==> src/rtl/bpi_intrf_fsm.sv <==
// BPI NOR flash cycle sequencer: one timed write or read cycle per EXECUTE pulse.
// Optional triplicated state/counter/path with per-cycle majority reload.
module bpi_intrf_fsm #(
  parameter int unsigned LATCH_CYC = 2,
  parameter int unsigned WE_CYC    = 4,
  parameter int unsigned OE_CYC    = 8,
  parameter int unsigned TMR       = 0
) (
  input  logic CLK,
  input  logic RST,
  input  logic EXECUTE,
  input  logic READ,
  input  logic WRITE,
  output logic BUSY,
  output logic CAP,
  output logic E,
  output logic L,
  output logic W,
  output logic G,
  output logic LOAD
);

  typedef enum logic [2:0] {
    S_IDLE  = 3'd0,
    S_CAPT  = 3'd1,
    S_DEC   = 3'd2,
    S_LATCH = 3'd3,
    S_WR    = 3'd4,
    S_RD    = 3'd5,
    S_HOLD  = 3'd6
  } state_t;

  localparam logic [3:0] LATCH_N = 4'(LATCH_CYC - 1);
  localparam logic [3:0] WE_N    = 4'(WE_CYC - 1);
  localparam logic [3:0] OE_N    = 4'(OE_CYC - 1);

  state_t     state, state_nx;
  logic [3:0] cnt, cnt_nx;
  logic       path_rd, path_nx;

  always_comb begin
    state_nx = state;
    cnt_nx   = cnt;
    path_nx  = path_rd;
    if (cnt != '0)
      cnt_nx = cnt - 4'd1;
    unique case (state)
      S_IDLE:  if (EXECUTE) state_nx = S_CAPT;
      S_CAPT:  state_nx = S_DEC;
      S_DEC: begin
        if (READ ^ WRITE) begin
          state_nx = S_LATCH;
          cnt_nx   = LATCH_N;
          path_nx  = READ;
        end else begin
          state_nx = S_IDLE;
        end
      end
      S_LATCH: begin
        if (cnt == '0) begin
          state_nx = path_rd ? S_RD : S_WR;
          cnt_nx   = path_rd ? OE_N : WE_N;
        end
      end
      S_WR, S_RD: if (cnt == '0) state_nx = S_HOLD;
      S_HOLD:  state_nx = S_IDLE;
      default: state_nx = S_IDLE;
    endcase
  end

  generate
    if (TMR != 0) begin : g_tmr
      logic [2:0] st_q0, st_q1, st_q2;
      logic [3:0] cnt_q0, cnt_q1, cnt_q2;
      logic       path_q0, path_q1, path_q2;

      // Every copy reloads from the voted next value, so a single upset heals in one edge.
      always_ff @(posedge CLK or negedge RST) begin
        if (!RST) begin
          st_q0   <= '0;
          st_q1   <= '0;
          st_q2   <= '0;
          cnt_q0  <= '0;
          cnt_q1  <= '0;
          cnt_q2  <= '0;
          path_q0 <= 1'b0;
          path_q1 <= 1'b0;
          path_q2 <= 1'b0;
        end else begin
          st_q0   <= state_nx;
          st_q1   <= state_nx;
          st_q2   <= state_nx;
          cnt_q0  <= cnt_nx;
          cnt_q1  <= cnt_nx;
          cnt_q2  <= cnt_nx;
          path_q0 <= path_nx;
          path_q1 <= path_nx;
          path_q2 <= path_nx;
        end
      end

      assign state   = state_t'((st_q0 & st_q1) | (st_q0 & st_q2) | (st_q1 & st_q2));
      assign cnt     = (cnt_q0 & cnt_q1) | (cnt_q0 & cnt_q2) | (cnt_q1 & cnt_q2);
      assign path_rd = (path_q0 & path_q1) | (path_q0 & path_q2) | (path_q1 & path_q2);
    end else begin : g_single
      always_ff @(posedge CLK or negedge RST) begin
        if (!RST) begin
          state   <= S_IDLE;
          cnt     <= '0;
          path_rd <= 1'b0;
        end else begin
          state   <= state_nx;
          cnt     <= cnt_nx;
          path_rd <= path_nx;
        end
      end
    end
  endgenerate

  // Outputs are decoded from the next state so they are registered yet aligned with the state.
  always_ff @(posedge CLK or negedge RST) begin
    if (!RST) begin
      BUSY <= 1'b0;
      CAP  <= 1'b0;
      E    <= 1'b0;
      L    <= 1'b0;
      W    <= 1'b0;
      G    <= 1'b0;
      LOAD <= 1'b0;
    end else begin
      BUSY <= (state_nx != S_IDLE);
      CAP  <= (state_nx == S_CAPT);
      E    <= (state_nx == S_LATCH) || (state_nx == S_WR) ||
              (state_nx == S_RD) || (state_nx == S_HOLD);
      L    <= (state_nx == S_LATCH);
      W    <= (state_nx == S_WR);
      G    <= (state_nx == S_RD);
      LOAD <= (state_nx == S_RD) && (cnt_nx == '0);
    end
  end

endmodule

==> config.mk <==
export PLATFORM = asap7
export DESIGN_NAME = bpi_intrf_fsm
export DESIGN_NICKNAME = d
export VERILOG_FILES = /design/src/rtl/bpi_intrf_fsm.sv
export SDC_FILE = /design/constraint.sdc
export NUM_CORES = 1
export LEC_CHECK = 0
export BUFFER_PORTS_ARGS = -buffer_cell BUFx3_ASAP7_75t_R
export CAP_MARGIN = 5
export CELL_PAD_IN_SITES_DETAIL_PLACEMENT = 0
export CELL_PAD_IN_SITES_GLOBAL_PLACEMENT = 2
export CORE_AREA = 1.2 1.2 6.3 7.5
export CORNER = TC
export DETAILED_ROUTE_END_ITERATION = 6
export DIE_AREA = 0 0 7.5 8.7
export PLACE_DENSITY_LB_ADDON = 0.1
export SYNTH_ARGS = -nofsm -noshare
export SYNTH_HDL_FRONTEND = slang
export SYNTH_SLANG_ARGS = --single-unit
==> constraint.sdc <==
# times in ps, capacitances in fF
create_clock -name CLK -period 430 [get_ports CLK]
set_clock_uncertainty 5 [all_clocks]
set_input_delay 0 -clock CLK [delete_from_list [all_inputs] [get_ports CLK]]
set_output_delay 0 -clock CLK [all_outputs]
set_load 1 [all_outputs]
# Yosys cells after proc, flatten, opt, wreduce, memory -nomap -nowiden
# Index checks and enable logic that the tools add are counted.
[classes] n_addsub=1 n_reduce_logical=11 n_bitwise=1 n_mux=11 n_eq_ne=10
[ops] operator="== test 3 bit (second input constant)" count=5
[ops] operator="one-hot mux 3 bit (5 select lines)" count=1
[ops] operator="two-way mux 3 bit" count=4
[ops] operator="two-way mux 4 bit" count=3
[ops] operator="== test 3 x 2 -> 1 bit (second input constant)" count=3
[ops] operator="zero test 4 bit" count=2
[ops] operator="one-hot mux 4 bit (2 select lines)" count=1
[ops] operator="== test 3 x 1 -> 1 bit (second input constant)" count=2
[ops] operator="nonzero test 4 bit" count=1
[ops] operator="subtractor 4 x 1 -> 4 bit (second input constant)" count=1
[ops] operator="zero test 3 bit" count=1
[ops] operator="logical OR 1 bit" count=3
[ops] operator="nonzero test 3 bit" count=1
[ops] operator="two-way mux 2 bit" count=1
[ops] operator="AND reduction 2 bit" count=1
[ops] operator="OR reduction 2 bit" count=1
[ops] operator="logical AND 1 bit" count=1
[ops] operator="two-way mux 1 bit" count=1
[ops] operator="XOR 1 bit" count=1
[totals] inputBits=5 reg_bits=15 output_inout_bits=7 word_cells=44

# Logic depth before layout (Yosys ltp)
[logic_depth] word_depth=7 depth_mapped=6 depth_no_buf=4

# Least setup slack after synthesis
# OpenSTA, ideal clock, no wires.
[synth_path] kind="reg-to-reg" start="register cnt[0]" end="register E" n_path_buf=1 setup_ps=25.5 t_required_ps=399.5 synth_period_minus_slack_ps=249.4 slack_ps=180.6 path_stages_with_launch=6 t_arrival_ps=218.9 path_cell_list="DFFASRHQNx1 AND4x2 OR4x1 OA211x2 BUFx12f OAI21x1"
[synth_via] elab_chain_cells=7 elab_cells_between_ends=11 classes_between="eq/ne: 4; mux: 3; reduce/logical: 4"
[synth_rtl] item="from (decl)" line="38" text="logic [3:0] cnt, cnt_nx;"
[synth_rtl] item="from (signal assigned)" line="113" text="cnt <= cnt_nx;"
[synth_rtl] item="zero test 4 bit (*)" line="60, 65"
[synth_rtl] item="two-way mux 3 bit, on equally long branches" line="65, 60"
[synth_rtl] item="one-hot mux 3 bit (5 select lines) (*)" line="47" text="unique case (state)"
[synth_rtl] item="== test 3 x 2 -> 1 bit / == test 3 bit (equally long branches)" line="133" text="E <= (state_nx == S_LATCH) || (state_nx == S_WR) ||"
[synth_rtl] item="logical OR 1 bit (2 in series)" line="133"
[synth_rtl] item="logical OR 1 bit (*)" line="134" text="(state_nx == S_RD) || (state_nx == S_HOLD);"
[synth_rtl] item="to (signal assigned)" line="133"
[synth_rtl] item="to (decl)" line="16" text="output logic E,"
# Mark *: on every way between the ends. The rest lies on a longest branch, timed or not.
# A chain may end at the register's enable or synchronous reset.

# Worst setup path after layout
# Ends and elaborated chain as after synthesis.

==> impl_results.md <==
* Mapped Area at 12.0 sq um
* First DRT Iteration DRCs at 12
* RSZ-0062 raised after global routing: false
* Hpwl dp at about 140 microns
* Max VDD drop at ~4.6 mV
* Switching Share at 43.0%
* Worst setup EP type: flip-flop
* Root Driver: BUFx2
* CTS Hold Bufs at 10
* Final Hold Fails at 0
* Register-to-Register Path Depth at 4
* Remaining Overflow, GRT at 0
* Syn Area/Cell at ~0.15 sq um
* Cts bufs inserted at 3
* Total number of vias at about 800
* Cells after DPL at approximately 150
* Sum Neg Setup Slack at 0 ps
* Slew HR at approximately three quarters
* Crit start category: flip-flop
* First-pass GRT wire length at 318 microns
* Worst-Margin Slew at approximately 79 ps
* CTS tree: built
* Sequential-to-total area share from yosys stat at ~47%
* Critical Path Fanout Max at 7
* Gr usage total at 3.74%
* Leading cell types in the layout, fill and taps excluded: INVx1 (16), DFFASRHQNx1 (15), TIEHIx1 (15), BUFx2 (13), BUFx3 (11)
* Max Fclk at around 3.7 GHz
* Switch Pwr at around 94 uW
* Gate power share at 52.4%
* # port buffers at 11
* WL final at approximately 180 microns
* Ranking of synthesized cells by area: DFFASRHQNx1 (47%), INVx1 (5.8%), OR4x1 (4.2%)
* Clock Latency Late Sink at 43 ps
* Max Cap Viol at 0
* Core ar. at between 20 and 30 sq um
* Tcrit/Tclk final at between 60% and 70%
* N_diodes at 0
* Overall power at between 200 and 250 uW
* Hold Crit Depth at 5
* Worst EP required at 450 ps
* Cell taking the most area after synthesis: DFFASRHQNx1
* Crit-path cells: AND5x1, OR4x1, OA211x2, OAI21x1
* Reg power frac at between 30% and 40%
* Vias in the first global route at 731
* Slowest library cell on the worst path: DFFASRHQNx1
* Syn Inst Count at 80
* Worst path max stage delay at slightly above 80 ps
* H-tree depth at 1
* Vias per cell at between 4 and 5
* Final worst path period need at roughly 270 ps
* Seq. cell area at between 5 and 6 sq um
* Area of the multi-input gates at roughly 5 sq um
* Yosys Warn Count at 1
* Setup-failing EPs final at 0
* Layout Cells excl Fill at 160
* CTS-repair resized insts at 0
* Die span in x at roughly 7.5 microns
* DRT antenna net count at 0
* DR DRC count at 0
* Synthesized flop and latch total at 15
* Gpl congestion at ~0.45
* Site Rows at 22
* Share of cells above drive strength 1 at about a third
* Filler cells at roughly 180
* Setup CP Type: reg -> reg
* Clk slew on worst S/H paths at ~28 ps
* Status: finished, final reports clean
* Critical Path AT at 287 ps
* Internal power at between 100 and 150 uW
* Commonest non-fill, non-tap cell in the layout: INVx1
* Nets at approximately 120
* Largest net degree at the start of global routing at 16
* Clk network pwr share at ~14%
* Number of post-CTS setup repair buffers at 0
* WL/cell at 1.12 microns
* Area Growth Syn to Fin at 29.4%
* PD cells at about 14000 nW/um^2
* Io pins at 12
* Initial Util at about two fifths
* Netlist cell types at 28
* Max Transition Viols Final at 0
* Leakage at roughly 9.9 nW
* Clock Sinks at 15
* TritonRoute pass-1 iters at 2
* Maximum clock path buffer count at 2
* DIE HEIGHT at between 8 and 9 microns
* Die Area at between 60 and 70 sq um
* Worst hold-check path type: in -> reg
* Post-synth top area share at ~47%
[power by group through the flow]
stage                     sequential [mW]  clock, mW  combinational [mW]
final                              0.0744     0.0301               0.115
after global routing               0.0758     0.0318               0.123
after CTS                          0.0743     0.0307               0.116
after detailed placement           0.0756          0               0.112
after global placement             0.0756          0               0.112
after floorplan                    0.0679          0               0.116
[per-stage QoR]
stage	instance area (sq um)	utilization (%)	worst slack, ps	hold WS, ps
3_5_place_dp	14.4	48.4	163	-2.69
4_1_cts	15.6	52.2	164	1.94
6_report	15.6	52.2	163	2.53
3_3_place_gp	14.4	48.4	163	-3.11
2_1_floorplan	12.7	-	181	-26.2
5_1_grt	15.6	52.2	155	2.43
[worst max-delay path: cells and delay by family (launching register included)]
family / cells / cell delay, ps
AND/OR/NAND/NOR: 2 / 74
flip-flops: 1 / 82
AO/OA/AOI/OAI: 2 / 84
[area by class of cell]
cell class                 count  share of cell area (%)
sequential                    15                    36.5
multi-input combinational     43                    32.3
timing repair buffer          21                    10.9
tap                           44                    8.23
inverter                      18                    5.24
tie                           15                    4.21
clock buffer                   4                    2.71
[cell families (layout without fill, tap and decap cells)]
| group | count (synthesis) | after routing | synth area share [%] |
|---|---|---|---|
| AOI/OAI and AO/OA | 14 | 14 | 12.6 |
| buffers and inverters | 21 | 43 | 10.7 |
| DFF | 15 | 15 | 47.2 |
| and+or+nand+nor | 26 | 26 | 25.1 |
| xor gates and xnor gates | 3 | 3 | 4.12 |
| other | 1 | 15 | 0.363 |
[synth_stat cells]
cell type    count
AND2x4           1
AND3x1           3
AND4x1           2
AND4x2           1
AND5x1           1
AO21x1           4
AOI21x1          1
BUFx12f          1
BUFx3            1
BUFx4f           1
DFFASRHQNx1     15
INVx1           16
INVx2            2
NAND2x1          4
NAND3x2          1
NOR2x1           1
NOR2x2           2
NOR3x2           1
OA211x2          2
OA21x2           2
OA22x2           1
OAI21x1          4
OR3x1            4
OR4x1            5
TIEHIx1          1
XNOR2x1          1
XNOR2x2          1
XOR2x2           1
[sequential cells by signal, summed over array words and instances (netlist names)]
signal   count
E            1
path_rd      1
CAP          1
W            1
BUSY         1
G            1
L            1
cnt          4
LOAD         1
state        3
[path summary, 6_finish.rpt]
check,startpoint,to,slack (ps)
max,cnt[0],E,163
min,EXECUTE,CAP,3
max reg2reg,cnt[0],E,163
min reg2reg,cnt[3],cnt[3],73
max in group asynchronous,RST,state[2],386
min in group asynchronous,RST,W,13
[per-layer routing]
layer  wire [microns]  GRT usage [%]
M7                  0              0
M6                  0              0
M5                  6           1.85
M4                 11           1.18
M3                 91           7.52
M2                 70           7.68
Power figures use the tool's default switching activity.
